<file path="src/rtl/field_packer_if.sv">
// field_packer_if: field-in / packed-word-out handshake bundle for field_packer
interface field_packer_if #(
  parameter int IN_W  = 2,
  parameter int OUT_W = 8,
  parameter int CNT_W = $clog2(OUT_W / IN_W) + 1
);
  logic             in_valid;
  logic             in_ready;
  logic [IN_W-1:0]  in_data;
  logic             in_last;
  logic             out_valid;
  logic             out_ready;
  logic [OUT_W-1:0] out_data;
  logic [CNT_W-1:0] out_count;
  logic             out_last;
  modport master (
    output in_valid, in_data, in_last, out_ready,
    input  in_ready, out_valid, out_data, out_count, out_last
  );
  modport slave (
    input  in_valid, in_data, in_last, out_ready,
    output in_ready, out_valid, out_data, out_count, out_last
  );
endinterface

</file>
<file path="src/rtl/field_packer.sv">
// field_packer: packs IN_W-bit fields MSB-first into OUT_W-bit words with early close on in_last
module field_packer #(
  parameter int IN_W  = 2,
  parameter int OUT_W = 8,
  parameter int CNT_W = $clog2(OUT_W / IN_W) + 1
) (
  input logic           clk,
  input logic           rst,
  field_packer_if.slave bus
);
  localparam int NUM = OUT_W / IN_W;
  localparam int IDX_W = $clog2(NUM);
  localparam logic [IDX_W-1:0] LAST_IDX = IDX_W'(NUM - 1);
  if (OUT_W % IN_W != 0 || NUM < 2 || IN_W < 1) begin : g_bad_params
    $error("field_packer: OUT_W must be a multiple of IN_W with at least two fields");
  end
  logic [OUT_W-1:0] acc;
  logic [OUT_W-1:0] ins;
  logic [IDX_W-1:0] idx;
  logic             take;
  logic             done;
  always_comb begin
    ins = acc;
    ins[OUT_W-1-int'(idx)*IN_W -: IN_W] = bus.in_data;
  end
  assign bus.in_ready = !rst && (!bus.out_valid || bus.out_ready);
  assign take = bus.in_valid && bus.in_ready;
  assign done = idx == LAST_IDX || bus.in_last;
  always_ff @(posedge clk) begin
    if (rst) begin
      acc           <= '0;
      idx           <= '0;
      bus.out_valid <= 1'b0;
      bus.out_data  <= '0;
      bus.out_count <= '0;
      bus.out_last  <= 1'b0;
    end else begin
      if (bus.out_valid && bus.out_ready) bus.out_valid <= 1'b0;
      if (take && done) begin
        bus.out_data  <= ins;
        bus.out_count <= CNT_W'(idx) + CNT_W'(1);
        bus.out_last  <= bus.in_last;
        bus.out_valid <= 1'b1;
        acc           <= '0;
        idx           <= '0;
      end else if (take) begin
        acc <= ins;
        idx <= idx + IDX_W'(1);
      end
    end
  end
  a_count_nonzero: assert property (@(posedge clk) disable iff (rst) bus.out_valid |-> bus.out_count != '0);
endmodule

</file>
<file path="src/flat_wrapper.sv">
// flat-port wrapper written by rule: the top's interface ports become plain ports
module field_packer_flat 
#(
  parameter int IN_W  = 2,
  parameter int OUT_W = 8,
  parameter int CNT_W = $clog2(OUT_W / IN_W) + 1
)
  (clk, rst, bus_in_valid, bus_in_data, bus_in_last, bus_out_ready, bus_in_ready, bus_out_valid, bus_out_data, bus_out_count, bus_out_last);
  field_packer_if #(.IN_W(IN_W), .OUT_W(OUT_W), .CNT_W(CNT_W)) bus_i ();
  input logic clk;
  input logic rst;
  input wire logic [$bits(bus_i.in_valid)-1:0] bus_in_valid;
  input wire logic [$bits(bus_i.in_data)-1:0] bus_in_data;
  input wire logic [$bits(bus_i.in_last)-1:0] bus_in_last;
  input wire logic [$bits(bus_i.out_ready)-1:0] bus_out_ready;
  output wire logic [$bits(bus_i.in_ready)-1:0] bus_in_ready;
  output wire logic [$bits(bus_i.out_valid)-1:0] bus_out_valid;
  output wire logic [$bits(bus_i.out_data)-1:0] bus_out_data;
  output wire logic [$bits(bus_i.out_count)-1:0] bus_out_count;
  output wire logic [$bits(bus_i.out_last)-1:0] bus_out_last;
  assign bus_i.in_valid = bus_in_valid;
  assign bus_i.in_data = bus_in_data;
  assign bus_i.in_last = bus_in_last;
  assign bus_i.out_ready = bus_out_ready;
  assign bus_in_ready = bus_i.in_ready;
  assign bus_out_valid = bus_i.out_valid;
  assign bus_out_data = bus_i.out_data;
  assign bus_out_count = bus_i.out_count;
  assign bus_out_last = bus_i.out_last;
  field_packer #(.IN_W(IN_W), .OUT_W(OUT_W), .CNT_W(CNT_W)) u_core (.clk(clk), .rst(rst), .bus(bus_i));
endmodule
</file>
<file path="config.mk">
export PLATFORM = ihp-sg13g2
export DESIGN_NAME = field_packer_flat
export DESIGN_NICKNAME = d
export VERILOG_FILES = /design/src/rtl/field_packer_if.sv /design/src/rtl/field_packer.sv /design/src/flat_wrapper.sv
export SDC_FILE = /design/constraint.sdc
export NUM_CORES = 1
export LEC_CHECK = 0
export ABC_AREA = 1
export BUFFER_PORTS_ARGS = -buffer_cell sg13g2_buf_2
export CAP_MARGIN = 20
export CORE_MARGIN = 20
export CORE_UTILIZATION = 45
export DETAILED_ROUTE_END_ITERATION = 12
export HOLD_SLACK_MARGIN = 0.15
export PLACE_DENSITY = 0.67
export SLEW_MARGIN = 20
export SYNTH_ARGS = -nofsm -noshare
export SYNTH_HDL_FRONTEND = slang
export SYNTH_SLANG_ARGS = --single-unit
</file>
<file path="constraint.sdc">
create_clock -name clk -period 1.2 [get_ports clk]
set_input_delay 0.06 -clock clk [delete_from_list [all_inputs] [get_ports clk]]
set_output_delay 0.06 -clock clk [all_outputs]
set_load 0.02 [all_outputs]
</file>
==> results of run 1 <==
-- routing by layer --
layer	vias up	routed length, µm	track usage
Metal1	588	-	-
Metal2	458	2210	0.132
Metal3	22	1570	0.0642
Metal4	0	128	0
Metal5	-	0	0
-- what timing repair did --
item	4_1_cts	5_1_grt
setup endpoints to repair	0	13
endpoints found under the hold margin	3	0
setup buffers	0	1
hold buffers	4	0
gates resized for setup	0	2
-- synthesized netlist by cell type (2+ instances only) --
| master | number |
|---|---|
| sg13g2_nand2_1 | 35 |
| sg13g2_dfrbpq_1 | 23 |
| sg13g2_nor2_1 | 19 |
| sg13g2_inv_1 | 12 |
| sg13g2_a21oi_1 | 11 |
| sg13g2_nor3_1 | 7 |
| sg13g2_nand3_1 | 6 |
| sg13g2_nor2b_2 | 6 |
| sg13g2_o21ai_1 | 6 |
| sg13g2_nand2b_2 | 5 |
| sg13g2_nor2b_1 | 5 |
| sg13g2_buf_4 | 4 |
| sg13g2_nand2b_1 | 4 |
| sg13g2_nand2_2 | 2 |
-- path summary, 6_finish.rpt --
path,start,endpoint,cells after the start
setup reg to reg,u_core.bus.out_valid,u_core.acc[3],7
hold reg to reg,u_core.bus.out_count[0],u_core.bus.out_count[0],2
setup / recovery,rst,u_core.bus.out_last,6
hold / removal,bus_in_valid,u_core.bus.out_count[2],4
-- kinds of logic (layout without fill, tap and decap cells) --
kind of cell,Yosys count,in the layout,share of synthesized area
AND/OR/NAND/NOR,92,92,0.354
flip-flops,23,23,0.498
buffers and inverters,20,53,0.0698
AO/OA/AOI/OAI,17,17,0.0682
other,1,23,0.00321
XOR/XNOR,1,1,0.00642
-- sequential cells by signal, indices dropped and copies added (netlist names) --
register / flops
u_core.bus.out_valid: 1
u_core.bus.out_last: 1
u_core.bus.out_data: 8
u_core.bus.out_count: 3
u_core.acc: 8
u_core.idx: 2
-- stage by stage --
stage / setup WS (ps) / hold WS [ps] / util
2_1_floorplan: 269 / 113 / -
3_3_place_gp: 181 / 223 / 0.539
3_5_place_dp: 147 / 221 / 0.539
4_1_cts: 29.8 / 164 / 0.568
5_1_grt: -3.22 / 177 / 0.572
6_report: 51.4 / 172 / 0.572
-- cell type report --
type	instances	area, µm²	area share
clock inverters	1	5.44	0.00198
inverters	14	83.5	0.0304
multi-input cells	110	969	0.353
tie cells	23	167	0.0608
flip-flops and latches	23	1130	0.410
clock buffers	5	72.6	0.0264
repair buffers	33	323	0.118
-- worst max-delay path, stage by stage --
cell                  delay (ps)
sg13g2_dlygate4sd3_1         360
sg13g2_buf_2                 100
sg13g2_inv_2                  80
sg13g2_nand4_1               160
sg13g2_dlygate4sd3_1         430
sg13g2_nand2_1                40
-- power by group through the flow --
stage	logic (mW)	clock network [mW]	registers, mW
after floorplan	0.0957	0	1.10
after global placement	0.142	0	1.09
after detailed placement	0.143	0	1.09
after CTS	0.151	0.335	1.08
after global routing	0.170	0.359	1.08
final	0.154	0.322	1.08
==> impl.org, run 1 <==
** Synth
- For this run, the register share of the synthesized area comes to 0.498.
- After synthesis the netlist holds a flip-flop and latch count of 23.
- Synthesis handed over a netlist of 154 instances.
- Top cells by area in the synthesized netlist :: sg13g2_dfrbpq_1, sg13g2_nand2_1, sg13g2_nor2_1
- Number of warnings printed during yosys synthesis :: 1
- Netlist area before placement :: ~0.0023 mm²
- Number of distinct standard cells referenced by the synthesized netlist :: 23
- Of the post-synthesis cell area, the dominant cell type holds 0.498.
- Leading register cell type out of synthesis :: sg13g2_dfrbpq_1
- Mean area per synthesized cell :: 14.7 µm²
- Area leader, netlist :: sg13g2_dfrbpq_1

** Global route
- Pin count of the biggest net entering global routing :: 9
- Wire length of the first global-routing pass :: approximately 6200 µm
- Number of global-route vias before repair :: approximately 1,000
- Overflow after GRT :: 0
- In the global route stage, overall resource usage came out at 0.0467.
- The number of antenna violations at the first check in global routing was 0.

** Floorplanning
- # Taps :: 0
- Row generation in the floorplan step produced 18 rows.
- The region available for standard cell placement spans 0.00480 mm².
- Overall die height :: roughly 110 µm
- Die area :: around 0.012 mm²
- The floorplan step set the die width to 111 µm.
- Initial Utilization :: 0.471
- Total I/O pin count :: 21

** Setup path
- Worst reg-to-reg setup slack :: 170 ps
- Worst EP arrival :: 1230 ps
- Worst endpoint required time :: ~1300 ps
- CP endpoint kind :: flop
- The setup path with the least slack is of type primary input to flop.
- The worst setup path is launched from a primary input.
- Worst-path fanout max :: 8

** Clock network
- Reg clk slew, reported paths :: 50 ps
- Total CTS buffers :: 5
- For the worst-skew pair, the clock arrives at the later sink with an insertion delay of 200 ps.
- H-Tree Depth :: 2
- The clock passes through at most 2 buffers.
- Root Driver :: sg13g2_buf_4
- CTS tree :: done
- CTS saw 23 sinks.

** Placement
- Count of buffers inserted at the top-level ports :: 20
- Once placement completed, the tool counted placed cells totaling 198.
- Routability-driven placement congestion ratio :: approximately 0.47
- Dpl hpwl :: about 3100 µm
- Placed cell areas :: approximately 0.0026 mm²

** Detailed routing
- Once detail routing completed, the nets flagged for antenna violations numbered 0.
- Vias :: 1,068
- Total detailed-routing wirelength :: between 3000 and 4000 µm
- After detailed routing, the number of remaining DRC violations is 0.
- The first routing iteration left 54 violations.
- Wire length per cell :: 18.7 µm
- The pre-antenna-repair detailed-routing pass consisted of 4 iterations.
- Vias per inst :: 5.11

** Power
- Of the total power, the share spent switching nets is 0.169.
- The worst-case IR drop observed on VDD is 3.81 mV.
- Of the total power, registers draw 0.694.
- The design draws 1.56 mW.
- Of the total power, the clock network draws 0.207.
- Summed over all nets, the switching power comes to 0.263 mW.
- For this design the static power due to leakage is 140 nW.
- Cell internal power was estimated by the tool at 1.29 mW.
- Comb pwr share :: 0.099
- Power spread over the standard cell area amounts to 566 mW/mm².

** STA
- Aggregate negative setup slack :: 0 ps
- The max-fanout violation count is 0.
- Normalized max-slew margin :: 0.920
- Endpoints failing setup :: 0
- At the pin with the least slew margin, the transition time is 200 ps.
- Across the routed clock network, the largest skew measured is 6.16 ps.
- The final number of hold-violating endpoints came to 0.
- Final period utilization :: 0.957
- Maximum clock rate :: just under 900 MHz
- Total count of max-transition violations in the final report :: 0
- Minimum clock period :: 1150 ps

** Min path
- The path class of the tightest hold or removal check is primary input to flop.

** Final layout
- Share of post-route cells with drive strength above 1 :: 0.215
- Diode insertion count for antenna repair :: 0
- Most common cell after layout, fill and taps aside :: sg13g2_nand2_1
- The layout has 276 filler cells.
- Total non-filler cell area in the finished layout :: 0.00275 mm²
- From synthesis to final layout, the design area changed by 21.5%.
- Once layout is complete, the cells apart from fillers number ~210.
- After the last flow step, the layout net total stands at 217.
- In the layout the commonest cells are sg13g2_nand2_1, sg13g2_dfrbpq_1, sg13g2_tiehi.

** Job
- The tool flagged a number of max-cap violations equal to 0.

** Status
- The run finished with clean final reports.
Note: power is estimated with default switching activity, not from simulation.
==> inputs of run 2 (changes only) <==
Settings changed: ABC_AREA 1 to default, BUFFER_PORTS_ARGS -buffer_cell sg13g2_buf_2 to -buffer_cell sg13g2_buf_4, PLACE_DENSITY 0.67 to 0.68.
==> impl.org, run 2 <==
** Floorplanning
- X dimension of the die :: 107 µm (-3.2%)
- The effective utilization at floorplan was 0.476 (+0.00519).
- Floorplan core area :: 0.00429 mm² (-11%)
- The tap cell instance count was 0 (unchanged).
- The total I/O pin count came to 21 (unchanged).
- The die height was 107 µm (-3.2%).
- The area of the die was 0.0115 mm² (-6.3%).
- Cell row count :: 17 (-1)

** Setup path
- In this run the critical register-to-register path is captured at u_core.idx[0].
- The depth of the worst register-to-register path was 5 (-2).
- Largest stage delay, worst path :: 360 ps (-70 ps)
- Kind of cell with the highest combined delay on the critical path :: buffers and inverters
- The setup slack of the most critical reg-to-reg path was 90 ps (-80 ps).
- Cells along the critical path :: dlygate4sd3_1 -> buf_4 -> nand2b_1 -> nor4_2 -> a21oi_1 -> nor2_1 -> dlygate4sd3_1
- The slowest stage of the critical path is the sg13g2_dlygate4sd3_1 cell.
- Worst endpoint required time :: 1290 ps (about the same)
- Type of the worst setup path :: primary input to flop
- Buffers and inverters on the worst path :: 3 (-1)
- Worst-path fanout max :: 6 (-2)
- Worst setup SP type :: primary input
- The worst setup path is captured at a flop.
- Critical Path Most Common Cell :: sg13g2_dlygate4sd3_1
- In this run the critical register-to-register path is launched from u_core.bus.out_valid.
- Worst EP arrival :: 1260 ps (+30 ps)

** Final layout
- The area growth from synthesis to layout is 27.9%.
- Nets :: 175 (-19%)
- The multi-input logic area is 847 µm² (-13%).
- The area taken by flip-flops and latches came to 0.00113 mm² (unchanged).
- Share of post-route cells with drive strength above 1 :: 0.228 (+0.0122)
- FILL cells :: 236 (-14%)
- Registers with the highest flip-flop counts :: u_core.acc (8), u_core.bus.out_data (8), u_core.bus.out_count (3)
- Leaving out fill and tap cells, the most frequent cell in the layout is sg13g2_nor2_1.
- Leaving out fill and tap cells, the most frequent cells in the layout are sg13g2_nor2_1, sg13g2_dfrbpq_1, sg13g2_tiehi.
- Non-filler cells in the finished layout :: 167 (-20%)
- The number of inserted diodes came to 0 (unchanged).

** Clock network
- The post-CTS setup buffer count is 0 (unchanged).
- The H-tree depth was 2 (unchanged).
- Number of buffers between clock root and the deepest sink :: 2 (unchanged)
- CTS tree :: done
- Total CTS buffers :: 5 (unchanged)
- Sinks on Clock Net :: 23 (unchanged)
- The register clock-pin slew on the reported worst setup and hold paths came to 70 ps (+20 ps).
- The cell sitting at the root of the clock tree is a sg13g2_buf_2.
- Clock insertion delay at the later pin of the skew report :: 200 ps (about the same)

** STA
- Unrepaired setup endpoints after global routing :: false
- The slew at the pin closest to its max-slew limit was 213 ps (+13.1 ps).
- Total count of max-transition violations in the final report :: 0 (unchanged)
- The headroom to the max-slew limit was 0.915 (-0.00524).
- The final number of setup-violating endpoints was 0 (unchanged).
- The timing-limited maximum frequency came to 855 MHz (-1.8%).
- The final number of hold-violating endpoints was 0 (unchanged).
- The final total negative setup slack is 0 ps (unchanged).
- Final period utilization :: 0.975 (+0.0180)
- Worst clock skew :: 10.4 ps (+4.28 ps)
- Max-fanout violation count :: 0 (unchanged)
- Minimum clock period :: 1170 ps (+21.6 ps)

** Global route
- The number of antenna violations at the first check in global routing came to 0 (unchanged).
- The largest net degree at the start of global routing is 9 (unchanged).
- Overflow after GRT :: 0 (unchanged)
- The via count of the first global-routing pass came to 952 (-8.4%).
- The global-route wire length before repair came to 5550 µm (-10%).
- The total global-route track usage was 0.0463 (-0.000395).

** Placement
- Placed Cells incl. Taps :: 157 (-21%)
- Count of buffers inserted at the top-level ports :: 20 (unchanged)
- Dpl hpwl :: 2750 µm (-11%)
- The placer congestion estimate was 0.498 (+5.8%).

** Detailed routing
- DRC viols :: 0 (unchanged)
- The via count normalized by instance count was 5.57 (+9.1%).
- The total number of vias came to 931 (-13%).
- Remaining antenna violation count after routing :: 0 (unchanged)
- The detailed-routing iteration count for the pre-antenna-repair pass came to 4 (unchanged).
- Number of DRC markers in iteration 0 :: 57 (+5.6%)
- Wire length per cell :: 21.0 µm (+12%)
- Total detailed-routing wirelength :: 3510 µm (-10%)

** Synth
- Number of synthesized register bits :: 23 (unchanged)
- Yosys top cell area share :: 0.552 (+0.0537)
- Sorting the synthesized cells by area gives the leading types as sg13g2_dfrbpq_1, sg13g2_nor2_1, sg13g2_mux2_1.
- Number of warnings printed during yosys synthesis :: 1 (unchanged)
- Mean area per synthesized cell :: 18.1 µm² (+23%)
- By count the netlist is led by sg13g2_nor2_1, sg13g2_dfrbpq_1, sg13g2_mux2_1.
- sg13g2_dfrbpq_1 takes more of the synthesized area than any other cell.
- For this run, the leading register cell type out of synthesis is sg13g2_dfrbpq_1.
- The distinct cell type count after synthesis came to 26 (+13%).
- The portion of the post-synthesis area used by sequential elements is 0.552 (+0.0537).
- The netlist area before placement came to 0.00204 mm² (-9.7%).
- The post-synthesis instance total came to 113 (-27%).
- Top-count cell post-synth :: sg13g2_nor2_1

** Power
- Comb pwr share :: 0.098 (about the same)
- Clk pwr share :: 0.166 (-0.041)
- The total net switching power is 0.240 mW (-8.9%).
- Tot Pwr :: 1.45 mW (-6.8%)
- The leakage power came to 117 nW (-16%).
- The share of total power consumed by net switching is 0.165 (-0.00382).
- The highest ir drop seen on vdd came to 5.10 mV (+34%).
- Internal Power :: 1.21 mW (-6.4%)
- Power density normalized to cell area :: 555 mW/mm² (-1.9%)
- Sequential Power Share :: 0.736 (+0.042)

** Status
- Run status :: finished clean

** Min path
- Source of the worst hold timing path :: bus_in_data[0]
- In this run the worst hold path is classified as primary input to flop.
- The instance count along the most critical hold path came to 4 (unchanged).
- End point of the most critical hold path :: u_core.bus.out_data[0]

** Job
- Count of max-cap constraint violations :: 0 (unchanged)
## run 2: cell types whose count changed after synthesis, moves of 4 or more
cell	delta
sg13g2_mux2_1	+8
sg13g2_nand2b_2	-5
sg13g2_nor2b_1	-4
sg13g2_a21oi_1	-7
sg13g2_nand2_1	-32
sg13g2_a22oi_1	+7
sg13g2_nor3_2	+4
sg13g2_inv_1	-10
sg13g2_nor2_1	+11
sg13g2_nand3_1	-4
## run 2: final cells by class
type / instances / area share
multi-input cells: 82 / 0.325
inverters: 2 / 0.00417
clock inverters: 1 / 0.00208
clock buffers: 5 / 0.0174
flip-flops and latches: 23 / 0.432
repair buffers: 31 / 0.156
tie cells: 23 / 0.0639
## run 2: kinds of logic after synthesis
family / Yosys count / synth area share
compound gates: 16 / 0.0817
simple gates: 58 / 0.255
other cells: 1 / 0.00356
flops: 23 / 0.552
buf+inv: 7 / 0.0364
mux: 8 / 0.0711
## run 2: tightest hold or removal path, stage by stage
cell and delay [ps]:
sg13g2_buf_4 70, sg13g2_mux2_1 110, sg13g2_nor2_1 60, sg13g2_nor3_1 40
## run 2: stage by stage
stage | instance area (µm²) | setup WS, ps | hold WS (ps) | util
after floorplan | 2200 | 352 | 179 | -
after global placement | 2480 | 226 | 218 | 0.579
after detailed placement | 2480 | 186 | 222 | 0.579
after CTS | 2600 | 11.4 | 159 | 0.606
after global routing | 2610 | 12.5 | 157 | 0.609
final | 2610 | 29.8 | 166 | 0.609
## run 2: power groups by stage
| stage | registers (mW) | clock network, mW | logic (mW) |
|---|---|---|---|
| 6_report | 1.07 | 0.240 | 0.142 |
| 5_1_grt | 1.07 | 0.281 | 0.156 |
| 4_1_cts | 1.07 | 0.251 | 0.141 |
| 3_5_place_dp | 1.09 | 0 | 0.133 |
| 3_3_place_gp | 1.09 | 0 | 0.132 |
| 2_1_floorplan | 1.10 | 0 | 0.0689 |
## run 2: metal layers
metal	wire length, µm	GRT usage	vias to the layer above	part of all wire
Metal1	-	-	487	-
Metal2	1970	0.124	422	0.56
Metal3	1440	0.0680	22	0.41
Metal4	102	0	0	0.029
Metal5	0	0	-	0
## run 2: timing repair
| item | in CTS | in global routing |
|---|---|---|
| endpoints found under the hold margin | 7 | 0 |
| hold buffers | 4 | 0 |
| resized for setup | 0 | 2 |
| setup endpoints to repair | 0 | 1 |
## run 2: how the worst max path moves through the flow
stage	startpoint	to	slack, ps	depth (start not counted)
3_3_place_gp	u_core.idx[1]	u_core.bus.out_last	230	5
6_report	rst	u_core.idx[0]	30	7
5_1_grt	u_core.bus.out_valid	u_core.idx[0]	10	5
3_5_place_dp	u_core.idx[1]	u_core.bus.out_data[4]	190	5
2_1_floorplan	u_core.idx[0]	u_core.bus.out_last	350	5
4_1_cts	rst	u_core.idx[0]	10	7
==> inputs of run 3 (changes only) <==
Settings changed: CORE_UTILIZATION 45 to 30, PLACE_DENSITY 0.68 to default.
==> impl.org, run 3 (same netlist as run 2, synthesis figures left out) <==
** Final layout
- The top cell types in the final layout, fill and taps aside, are sg13g2_nor2_1, sg13g2_buf_4, sg13g2_dfrbpq_1, sg13g2_tiehi, sg13g2_mux2_1.
- The layout net count is 174 (-0.57%).
- The largest registers in the layout are u_core.acc (8), u_core.bus.out_data (8), u_core.bus.out_count (3).
- Leaving out fill and tap cells, the most frequent cell in the layout is sg13g2_nor2_1.
- Compared with the post-synthesis result, the final layout area differs by 28.1%.
- The fraction of final layout cells sized beyond drive strength 1 is 0.211 (-0.0167).
- Diode insertion count for antenna repair :: 0 (unchanged)
- Non-filler cells in the finished layout :: 166 (-0.60%)
- FILL cells :: 403 (+71%)

** STA
- The final number of setup-violating endpoints came to 0 (unchanged).
- The post-route clock period utilization came to 0.894 (-0.0808).
- Count of final hold-check violations :: 0 (unchanged)
- Total count of max-transition violations in the final report :: 0 (unchanged)
- The final total negative setup slack came to 0 ps (unchanged).
- The headroom to the max-slew limit is 0.917 (+0.00222).
- The least setup slack across all paths after layout is 127 ps (+96.9 ps).
- The max-fanout violation count is 0 (unchanged).
- Unrepaired setup endpoints after global routing :: false
- The slew at the pin closest to its max-slew limit came to 208 ps (-5.56 ps).
- The minimum clock period after layout came to 1070 ps (-96.9 ps).
- Worst clock skew :: 5.45 ps (-4.99 ps)
- The timing-limited maximum frequency came to 932 MHz (+9.0%).

** Clock network
- Reg clk slew, reported paths :: 40 ps (-30 ps)
- The post-cts gate resize count is 0 (unchanged).
- The clock latency of the later-clocked register in the worst-skew pair is 190 ps (about the same).
- Total CTS buffers :: 5 (unchanged)
- Number of buffers between clock root and the deepest sink :: 2 (unchanged)
- CTS tree :: done
- The TritonCTS sink count is 23 (unchanged).
- Clock tree synthesis selected as its root buffer the cell sg13g2_buf_4.
- The H-tree depth is 2 (unchanged).

** Detailed routing
- The number of DRC markers in iteration 0 came to 27 (-53%).
- The total DRC errors in the routed layout is 0 (unchanged).
- Vias per inst :: 5.26 (-5.7%)
- The number of nets with antenna violations after detailed routing came to 0 (unchanged).
- Wire length on Metal3 :: 1640 µm (+14%)
- The wire length on Metal4 was 42 µm (-59%).
- Total detailed-routing wirelength :: 3550 µm (+1.0%)
- The mean routed wirelength per cell came to 21.4 µm (+1.6%).
- The total number of vias is 873 (-6.2%).
- Wl on Metal2 :: 1860 µm (-5.1%)
- Pre-Repair DR Iteration Count :: 4 (unchanged)

** Setup path
- The data required time at the worst endpoint came to 1250 ps (-40 ps).
- The arrival time reported for the critical path endpoint was 1120 ps (-140 ps).
- Type of the worst setup path :: flop to flop
- Worst setup SP type :: flop
- The maximum fanout along the worst path came to 8 (+2).
- Number of cell instances on the worst register-to-register path :: 5 (unchanged)
- STA classifies the critical path endpoint as a flop.

** Floorplanning
- The tap cell instance count came to 0 (unchanged).
- X dimension of the die :: 122 µm (+14%)
- The number of rows created at floorplan was 21 (+4).
- The total I/O pin count was 21 (unchanged).
- Overall die height :: 122 µm (+14%)
- Floorplan core area :: 0.00652 mm² (+52%)
- The area of the die is 0.0150 mm² (+30%).
- Initial Utilization :: 0.313 (-0.163)

** Power
- Power density normalized to cell area :: 584 mW/mm² (+5.2%)
- The highest ir drop seen on vdd was 3.44 mV (-33%).
- Leak Pwr :: 258 nW (+120%)

** Placement
- The total instance count after detailed placement came to 156 (-0.64%).
- Routability-driven placement congestion ratio :: 0.494 (-0.86%)
- The count of buffers inserted at the top-level ports was 20 (unchanged).
- Dpl hpwl :: 2930 µm (+6.4%)
- Setup slack after placement :: 142 ps (-44.9 ps)

** Global route
- The largest net degree at the start of global routing was 9 (unchanged).
- The number of antenna violations at the first check in global routing is 0 (unchanged).
- Total track usage :: 0.0338 (-0.0125)
- The remaining global-route overflow was 0 (unchanged).
- Wire length of the first global-routing pass :: 5580 µm (+0.52%)
- The via count of the first global-routing pass is 925 (-2.8%).

** Min path
- The instance count along the most critical hold path came to 4 (unchanged).
- The worst hold path belongs to the class primary input to flop.

** Status
- Run status :: finished clean

** Job
- Count of max-cap constraint violations :: 0 (unchanged)
## run 3: cell types whose count changed in the layout (fill, tap and decap cells not counted), sizes merged
cell / before / now
buf: 32 / 31
## run 3: final cells by class
| cell class | instances | area (µm²) | area share |
|---|---|---|---|
| clock buffers | 5 | 72.6 | 0.0278 |
| clock inverters | 1 | 5.44 | 0.00208 |
| inverters | 2 | 10.9 | 0.00416 |
| multi-input cells | 82 | 833 | 0.319 |
| flip-flops and latches | 23 | 1130 | 0.431 |
| tie cells | 23 | 167 | 0.0638 |
| repair buffers | 30 | 399 | 0.153 |
## run 3: path summary, 6_finish.rpt
kind	to	from	slack, ps
worst max-delay path	u_core.bus.out_data[4]	u_core.idx[0]	130
worst min-delay path	u_core.bus.out_data[0]	bus_in_data[0]	180
worst max register to register	u_core.bus.out_data[4]	u_core.idx[0]	130
worst min register to register	u_core.acc[0]	u_core.acc[0]	270
## run 3: stage by stage
| stage | power [mW] | util | hold slack (ps) | cell area [µm²] |
|---|---|---|---|---|
| floorplan | 1.17 | - | 179 | 2200 |
| global placement | 1.22 | 0.379 | 271 | 2470 |
| detailed placement | 1.22 | 0.379 | 267 | 2470 |
| CTS | 1.54 | 0.401 | 179 | 2610 |
| global route | 1.58 | 0.401 | 192 | 2610 |
| finish | 1.53 | 0.401 | 179 | 2610 |
## run 3: where the power goes
group,switching (mW),internal [mW]
clock network,0.156,0.156
logic,0.0738,0.0659
registers,0.0108,1.07
total,0.240,1.29
## run 3: critical path, stage by stage (launching register included)
cell and delay, ps:
sg13g2_dfrbpq_1 270, sg13g2_a21o_2 170, sg13g2_and3_1 150, sg13g2_buf_1 170
sg13g2_nor2_1 60, sg13g2_nor3_1 110
## run 3: layer usage
metal,track usage,vias to the layer above,part of all wire
Metal2,0.0870,378,0.53
Metal1,-,485,-
Metal5,0,-,0
Metal4,0,0,0.012
Metal3,0.0526,10,0.46
## run 3: repair_timing
action	CTS	global route
endpoints found under the hold margin	5	0
hold buffers	4	0
setup buffers	0	0
